===== config.mk =====
export PLATFORM = asap7
export DESIGN_NAME = fft_mix_sched
export DESIGN_NICKNAME = d
export VERILOG_FILES = /design/src/rtl/fft_mix_sched.sv
export SDC_FILE = /design/constraint.sdc
export NUM_CORES = 1
export LEC_CHECK = 0
export BUFFER_PORTS_ARGS = -buffer_cell BUFx2_ASAP7_75t_R
export CAP_MARGIN = 20
export CORE_MARGIN = 1
export CORE_UTILIZATION = 35
export CORNER = BC
export CTS_BUF_LIST = BUFx16f_ASAP7_75t_R
export CTS_CLUSTER_DIAMETER = 8
export DETAILED_ROUTE_END_ITERATION = 10
export GPL_ROUTABILITY_DRIVEN = 1
export HOLD_SLACK_MARGIN = 10.0
export SLEW_MARGIN = 10
export SYNTH_ARGS = -nofsm -noshare
export SYNTH_HDL_FRONTEND = slang
export SYNTH_SLANG_ARGS = --single-unit

===== constraint.sdc =====
# times in ps, capacitances in fF
create_clock -name iCLK -period 250 [get_ports iCLK]
set_clock_uncertainty 5 [all_clocks]
set_input_delay 12.5 -clock iCLK [delete_from_list [all_inputs] [get_ports iCLK]]
set_output_delay 12.5 -clock iCLK [all_outputs]
set_load 2 [all_outputs]

===== src/rtl/fft_mix_sched.sv =====
// Read scheduler for a radix-4 FFT with four parallel banks: issues one common
// read address per cycle and delays the per-butterfly rotation to the mixer.
module fft_mix_sched #(
  parameter int ADDR_W = 4,
  parameter int STAGES = 3,
  parameter int RD_LAT = 1
) (
  input  logic              iCLK,
  input  logic              iRESET,
  input  logic              iSTART,
  input  logic              iHOLD,
  output logic [ADDR_W-1:0] oRD_ADDR,
  output logic              oRD_EN,
  output logic [1:0]        oSEL,
  output logic              oMIX_VALID,
  output logic [3:0]        oSTAGE,
  output logic              oBUSY,
  output logic              oDONE
);

  typedef enum logic [1:0] {IDLE, RUN, FLUSH, DONE} state_t;

  localparam logic [3:0] LAST_STAGE = 4'(STAGES - 1);
  localparam logic [2:0] FLUSH_LAST = 3'(RD_LAT);

  state_t            state, state_n;
  logic [ADDR_W-1:0] b, b_n;
  logic [3:0]        s, s_n;
  logic [2:0]        fcnt, fcnt_n;
  logic              rd_en;

  logic [RD_LAT:0]   en_pipe;
  logic [1:0]        r_pipe [RD_LAT];
  logic [1:0]        sel_hold;

  // Rotation is the base-4 digit sum of the butterfly index; the 2-bit
  // accumulator wraps, giving the modulo-4 result directly.
  function automatic logic [1:0] rot(input logic [ADDR_W-1:0] v);
    logic [1:0] acc;
    acc = '0;
    for (int i = 0; i < ADDR_W / 2; i++) acc = acc + v[2*i +: 2];
    return acc;
  endfunction

  // NOTE: every variable gets a default before the case so no path leaves it
  // unassigned, which would otherwise infer a latch.
  always_comb begin
    state_n = state;
    b_n     = b;
    s_n     = s;
    fcnt_n  = fcnt;
    rd_en   = 1'b0;
    case (state)
      IDLE: begin
        if (iSTART) begin
          state_n = RUN;
          b_n     = '0;
          s_n     = '0;
        end
      end
      RUN: begin
        if (!iHOLD) begin
          rd_en = 1'b1;
          b_n   = b + 1'b1;
          if (b == '1) begin
            s_n = s + 4'd1;
            if (s == LAST_STAGE) begin
              state_n = FLUSH;
              s_n     = '0;
              fcnt_n  = '0;
            end
          end
        end
      end
      FLUSH: begin
        if (fcnt == FLUSH_LAST) state_n = DONE;
        else                    fcnt_n  = fcnt + 3'd1;
      end
      DONE:    state_n = IDLE;
      default: state_n = IDLE;
    endcase
  end

  // NOTE: state is updated with non-blocking assignments so every register
  // samples the pre-edge values, independent of statement order.
  always_ff @(posedge iCLK) begin
    if (!iRESET) begin
      state <= IDLE;
      b     <= '0;
      s     <= '0;
      fcnt  <= '0;
    end else begin
      state <= state_n;
      b     <= b_n;
      s     <= s_n;
      fcnt  <= fcnt_n;
    end
  end

  // Delay lines run every cycle so reads already in flight always land.
  // NOTE: the small delay-line arrays are reset explicitly; an aborted
  // transform must not leak stale valid bits or rotations afterwards.
  always_ff @(posedge iCLK) begin
    if (!iRESET) begin
      en_pipe  <= '0;
      sel_hold <= '0;
      for (int i = 0; i < RD_LAT; i++) r_pipe[i] <= '0;
    end else begin
      for (int i = RD_LAT; i > 0; i--) en_pipe[i] <= en_pipe[i-1];
      en_pipe[0] <= rd_en;
      for (int i = RD_LAT - 1; i > 0; i--) r_pipe[i] <= r_pipe[i-1];
      r_pipe[0] <= rot(b);
      sel_hold  <= oSEL;
    end
  end

  always_comb begin
    oSEL = sel_hold;
    if (en_pipe[RD_LAT-1]) oSEL = r_pipe[RD_LAT-1];
  end

  assign oRD_EN     = rd_en;
  assign oRD_ADDR   = b;
  assign oSTAGE     = s;
  assign oMIX_VALID = en_pipe[RD_LAT];
  assign oBUSY      = (state != IDLE);
  assign oDONE      = (state == DONE);

endmodule


# After elaboration in Yosys (flattened, before gate mapping)

Memories as Yosys holds them, arrays and structs flattened.
Cells that the tools add are included.

Add/subtract/negate cells: 4
Eq/ne operators: 12
Mux-type cells: 25
Reductions and logical operators: 9

Operators with widths:

| kind                                                                  | number |
|---|---|
| 4-bit two-way mux                                                     | 5 |
| 4-bit one-hot mux with 2 select lines                                 | 2 |
| 2-bit two-way mux                                                     | 7 |
| 3-bit two-way mux                                                     | 4 |
| 2-bit inequality test, second input constant                          | 6 |
| 5-bit AND reduction                                                   | 2 |
| 4-bit by 1-bit adder with 4-bit output, second input constant         | 2 |
| 2-bit one-hot mux with 4 select lines                                 | 1 |
| 3-bit one-hot mux with 2 select lines                                 | 1 |
| 2-bit nonzero test                                                    | 3 |
| 1-bit two-way mux                                                     | 5 |
| 2-bit equality test, second input constant                            | 2 |
| 4-bit by 2-bit equality test with 1-bit output, second input constant | 1 |
| 4-bit equality test, second input constant                            | 1 |
| 4-bit AND reduction                                                   | 1 |
| 3-bit by 1-bit adder with 3-bit output, second input constant         | 1 |
| 3-bit by 1-bit equality test with 1-bit output, second input constant | 1 |
| 3-bit AND reduction                                                   | 1 |
| 2-bit adder                                                           | 1 |
| 2-bit by 1-bit equality test with 1-bit output, second input constant | 1 |
| 2-bit zero test                                                       | 1 |
| 2-bit OR reduction                                                    | 1 |

Register bits: 17
Bits in writable memories: 2
Bits of input ports: 4
Output and inout bits: 14
Word-level logic and storage cells: 57
Memories: 1

Memories:

| memory | depth | bits a word | read ports | clocked after Yosys merged registers in | write ports | line | RTL |
|---|---|---|---|---|---|---|---|
| r_pipe | 1     | 2           | 1          | 0                                       | 1           | 33   | `logic [1:0] r_pipe [RD_LAT];` |

# Depth between registers and ports, before layout

Gate-level depths: netlist of the first run.

Depth in word-level cells: 5
Mapped depth: 6
Depth with buffers taken out: 5

# Worst setup path after synthesis of the first run

Ideal clock, no wire load.

Path kind: register to register
Start point: reg b[2], in the netlist oRD_ADDR[2]
End point: reg s[1], in the netlist oSTAGE[1]
Library setup time: 15.1 ps
Arrival: 170.3 ps
Required time: 229.9 ps
Path slack: 59.6 ps
Cell stages (with the launch flop): 7
Path buffers: 1
Period minus slack after synthesis: 190.4 ps
Path through: DFFHQNx1 -> BUFx6f -> OR4x1 -> NAND3x1 -> AND4x1 -> AND4x1 -> OA21x2

Longest elaborated chain between the ends: 3

Ends and longest elaborated chain:

| item                            | line | RTL |
|---|---|---|
| from (decl)                     | 27   | `logic [ADDR_W-1:0] b, b_n;` |
| from (signal assigned)          | 94   | `b <= b_n;` |
| 4-bit equality test             | 65   | `if (b == '1) begin` |
| 2-bit inequality test (no line) | -    |  |
| 4-bit AND reduction (no line)   | -    |  |
| to (signal assigned)            | 95   | `s <= s_n;` |
| to (decl)                       | 28   | `logic [3:0] s, s_n;` |

No other way between the ends.
A chain may end at the register's enable or synchronous reset.

# Final worst setup path of the first run

Start point: reg b[2], in the netlist oRD_ADDR[2]
End point: reg s[3], in the netlist oSTAGE[3]

The elaborated chain is that of the path after synthesis.

==> out/metrics.cfg, run 1 <==
[die]
floorplan.io_pins=18
die_x_um=8.55
die_y_um=8.55
coreArea_um2=40.2
start_util=0.373
row_count=23
die_area_um2=73.1

[clocking]
cts_made_buffers=3
cts_tree=done
cts_hold_buf=1
postCtsSetupRepairBufs=0
worstSkewPairLatency_ps=28
clock_path_buffers=2
clkSinkCount=19
cts_max_level=1
cts.clk_slew.worst_paths_ps=8
root_buffer=BUFx16f
cts-resized-gates=0

[finish]
layout_common_cells=INVx1, DFFHQNx1, BUFx2
area_growth_pct=22.1
nets=146
fin_cells=187
mostFrequentLayoutCell=INVx1
final_cell_area_um2=18.3
diodes=0
drive_gt1_frac=0.369
num-fill-cells=214

[run_status]
outcome=complete, no violations

[power_and_ir_drop]
clkPwrFrac=0.315
sequentialPowerShare=0.317
swShare=0.318
finalPower_mw=0.495
vdd_ir_drop_max_mv=8.01
power_switching_mw=0.157
internal-power_mw=0.337
p_comb_frac=0.367
power.density_nw_per_um2=27000
p_leak_nw=11.6

[sta]
slew_headroom=0.760
worst_pin_slew_ps=76.8
final_hold_viol_count=0
rsz0062_at_grt=no
finalSetupViolations=0
slew_viol_final=0
fin_crit_ps=202
period_share=0.806
clock.fmax_mhz=4960
fin_tns_setup_ps=0

[setup_path]
end_kind=register
critical_path_class=register to register
crit_chain=OR4x1, AND3x2, OR4x1, OR4x1, OAI21x1
rr_startpoint=oRD_ADDR[2]
cp_top_family=simple AND/OR/NAND/NOR gates
path_buf_inv=0
worst-path-max-fanout=6
start_kind=register
worstSetupStartpoint=oRD_ADDR[2]
r2r_slack_ps=48
arrival_ps=214
cpMaxStageDelayCell=DFFHQNx1
cpMostUsedCell=OR4x1
required_ps=263
cpPeakStageDelay_ps=52

[logic_synthesis]
netlist_instances=122
syn-cell-area_um2=15.0
syn_nets=126
synth_top_area_share=0.369
syn_avg_cell_area_um2=0.123
synthDistinctLibCells=27
ys.warnings.count=1
yosys-top-cells-area=DFFHQNx1, AND2x2, INVx1, OA21x2, AND3x1
yosys.area.top_type=DFFHQNx1
ys_seq_area_frac=0.369
ys_ff_latch=19

[grt]
first_global_vias=1041
grt_overflow_total=0
grt_pass1_wl_um=447
grt_max_degree=18
grt_usage=0.0502

[routing]
drt_iter0_drc=23
vias_per_cell=5.61
drc_errors=0
routed_wl_um=264
ant_nets=0
firstDrtPassIters=2
wl_per_cell_um=1.41
vias=1050

[placed_design]
placed_area_um2=17.2
dp.cells=182
globalplace.congestion=0.506
place.port_buffers=17
dpl.hpwl_um=211

[worst_hold_path]
hold_path_class=input port to register
hp-start=iSTART

[run]
cap_viol_max_count=0

## sequential cells by signal, indices dropped and copies added (netlist names)
name,cells
en_pipe,2
fcnt,3
oRD_ADDR,4
oSTAGE,4
r_pipe,2
sel_hold,2
state,2
## layer usage
layer	track usage	routed length, um
M7	0	0
M6	0	0
M5	0.0192	9
M4	0.0219	20
M3	0.101	125
M2	0.104	109
## kinds of logic after synthesis
kind of cell,synth area share
XOR/XNOR,0.0428
buffers and inverters,0.0884
AO/OA/AOI/OAI,0.182
AND/OR/NAND/NOR,0.318
flip-flops,0.369
## worst register-to-register path, stage delays in order, from the launching register on
cell      delay [ps]
DFFHQNx1          52
OR4x1             36
AND3x2            19
OR4x1             33
OR4x1             34
OAI21x1           12
## final timing paths
kind,end,cells past startpoint
worst max-delay path,oSTAGE[3],5
worst min-delay path,oRD_ADDR[1],4
worst max register to register,oSTAGE[3],5
worst min register to register,en_pipe[1],1
## power by group through the flow
stage	combinational, mW	clock, mW	sequential, mW
after floorplan	0.162	0	0.154
after global placement	0.183	0	0.159
after detailed placement	0.182	0	0.160
after CTS	0.183	0.157	0.157
after global routing	0.192	0.160	0.158
final	0.182	0.156	0.157
## stage by stage
stage | worst slack [ps] | util | hold slack (ps)
3_5_place_dp | 46.7 | 0.428 | 38.5
2_1_floorplan | 59.6 | - | 12.7
5_1_grt | 43.7 | 0.455 | 19.4
3_3_place_gp | 49.6 | 0.428 | 38.2
6_report | 48.4 | 0.455 | 17.5
4_1_cts | 48.7 | 0.455 | 17.1
## synthesized netlist by cell type
cell and count:
INVx1 19, XOR2x2 1, NAND3x1 1, AND2x2 10, BUFx6f 2, NOR2x1 5
AOI22x1 1, NAND2x1 7, AND3x1 7, AO31x2 1, AO32x1 2, INVx2 1
OR4x2 1, DFFHQNx1 19, OR4x1 3, OR5x1 2, OR2x2 1, XNOR2x2 3
AO21x1 4, BUFx2 2, OAI21x1 3, AOI21x1 3, OA21x2 7, AND3x2 2
OA211x2 3, AND4x1 5, OR3x1 7
## layout make-up
type                       instances  area (um^2)  area share
multi-input combinational         79         8.14       0.444
sequential                        19         5.54       0.303
timing repair buffer              19         1.40      0.0764
tap                               46         1.34      0.0732
clock buffer                       3        0.962      0.0525
inverter                          20        0.889      0.0486
clock inverter                     1       0.0437     0.00239
Power figures use the tool's default switching activity.
==> run 2: changes to the inputs <==
Clock period 250 ps to 170 ps, I/O delays scaled along.
==> out/metrics.cfg, run 2 (synthesized netlist as in run 1, its figures left out) <==
[run_status]
outcome=complete, no violations

[die]
die_area_um2=73.1  ; unchanged
floorplan.io_pins=18  ; unchanged
die_x_um=8.55  ; unchanged
row_count=23  ; unchanged
coreArea_um2=40.2  ; unchanged
die_y_um=8.55  ; unchanged
start_util=0.373  ; unchanged

[clocking]
clock_path_buffers=2  ; unchanged
cts_tree=done
cts_max_level=1  ; unchanged
root_buffer=BUFx16f
clkSinkCount=19  ; unchanged
cts.clk_slew.worst_paths_ps=8  ; about the same
worstSkewPairLatency_ps=28  ; about the same
cts_made_buffers=3  ; unchanged

[grt]
grt_max_degree=17  ; -1
grtUsagem3=0.116  ; +0.0151
grt_pass1_wl_um=506  ; +13%
use_m2=0.122  ; +0.0176
use_m4=0.0236  ; +0.00177
grt_overflow_total=0  ; unchanged
top_usage_layer=M2
grt_usage=0.0571  ; +0.00697
first_global_vias=1184  ; +14%

[sta]
slew_viol_final=0  ; unchanged
finalSetupViolations=0  ; unchanged
rsz0062_at_grt=yes
fin_crit_ps=170  ; -31.9 ps
hold_slack_ps=17.5  ; -0.00880 ps
final_hold_viol_count=0  ; unchanged
slew_headroom=0.876  ; +0.116
setup_slack_ps=0.306  ; -48.1 ps
fin_tns_setup_ps=0  ; unchanged
worst_pin_slew_ps=39.7  ; -37.1 ps
clock.fmax_mhz=5890  ; +19%
period_share=0.998  ; +0.192

[finish]
final_cell_area_um2=20.7  ; +13%
diodes=0  ; unchanged
fin_cells=209  ; +12%
fin_util=0.513  ; +0.0583
mostFrequentLayoutCell=BUFx3
num-fill-cells=207  ; -3.3%
seqCellArea_um2=5.60  ; +1.1%
multi_input_comb_area_um2=8.38  ; +3.0%
area_growth_pct=37.7
layout_common_cells=BUFx3, INVx1, BUFx2
nets=168  ; +15%
drive_gt1_frac=0.503  ; +0.134

[setup_path]
end_kind=register
start_kind=register
worst-path-max-fanout=4  ; -2
r2r_slack_ps=0.3  ; -48 ps
required_ps=184  ; -79 ps
cpPeakStageDelay_ps=54  ; +2 ps
crit_chain=AND2x4, OR5x1, XNOR2x2, AND2x2
rr_worst_depth=4  ; -1
critical_path_class=register to register
arrival_ps=183  ; -31 ps
r2r-end=oRD_ADDR[2]
cpMaxStageDelayCell=DFFHQNx2
rr_startpoint=state[0]

[power_and_ir_drop]
p_comb_frac=0.450  ; +0.083
internal-power_mw=0.576  ; +71%
power.density_nw_per_um2=40600  ; +50%
vdd_ir_drop_max_mv=11.2  ; +39%
finalPower_mw=0.839  ; +70%
clkPwrFrac=0.274  ; -0.041
p_leak_nw=14.8  ; +28%
power_switching_mw=0.263  ; +67%
swShare=0.313  ; -0.00480
sequentialPowerShare=0.276  ; -0.041

[placed_design]
place.port_buffers=17  ; unchanged
dpl.hpwl_um=241  ; +14%
placed_area_um2=19.1  ; +11%
globalplace.congestion=0.497  ; -1.7%
dp.cells=201  ; +10%
dp_slack_ps=-8.70  ; -55.4 ps

[routing]
wl_per_cell_um=1.43  ; +1.0%
drt_iter0_drc=25  ; +8.7%
vias=1192  ; +14%
drc_errors=0  ; unchanged
firstDrtPassIters=2  ; unchanged
routed_wl_um=298  ; +13%
vias_per_cell=5.70  ; +1.6%
ant_nets=0  ; unchanged

[run]
cap_viol_max_count=0  ; unchanged

[worst_hold_path]
holdPathEnd=oRD_ADDR[1]
worstHoldPathCells=4  ; unchanged
hp-start=iSTART
hold_path_class=input port to register

run 2: changes by cell type in the layout (fill, tap and decap cells not counted), sizes merged:
cell	previous run	this run
BUF	22	44
run 2: worst max-delay path by stage:
stage	end	slack (ps)	cells past startpoint	from
after floorplan	oSTAGE[3]	-13	5	oRD_ADDR[0]
after global placement	oRD_ADDR[2]	-10	5	state[0]
after detailed placement	oRD_ADDR[2]	-9	5	state[0]
after CTS	oSTAGE[1]	-0.01	5	state[0]
after global routing	oSTAGE[1]	-4	5	oRD_ADDR[0]
final	oRD_ADDR[2]	0.3	4	state[0]
run 2: power groups by stage:
stage          Sequential (mW)  Combinational [mW]  Clock [mW]
6_report                 0.232               0.378       0.230
2_1_floorplan            0.227               0.250           0
3_3_place_gp             0.232               0.353           0
4_1_cts                  0.231               0.369       0.232
5_1_grt                  0.233               0.393       0.236
3_5_place_dp             0.232               0.355           0
run 2: layout make-up:
class,instances,area share
Tap cell,46,0.0649
Clock buffer,3,0.0466
Multi-Input combinational cell,79,0.406
Inverter,20,0.0466
Sequential cell,19,0.271
Clock inverter,1,0.00212
Timing Repair Buffer,41,0.163
run 2: per-layer routing:
metal | wire length [um] | vias up
M6 | 0 | 0
M5 | 7 | 0
M1 | - | 497
M7 | 0 | -
M4 | 22 | 11
M3 | 142 | 43
M2 | 125 | 641
run 2: critical path, delay by kind of cell, from the launching register on:
family | cells | cell delay [ps]
simple gates | 3 | 76
flops | 1 | 54
xor+xnor | 1 | 23
run 2: repair_timing:
item	in CTS	in global routing
setup buffers	1	1
pin swaps	4	3
hold endpoints to repair	2	0
resized for setup	3	3
hold buffers	2	0
setup endpoints to repair	5	5
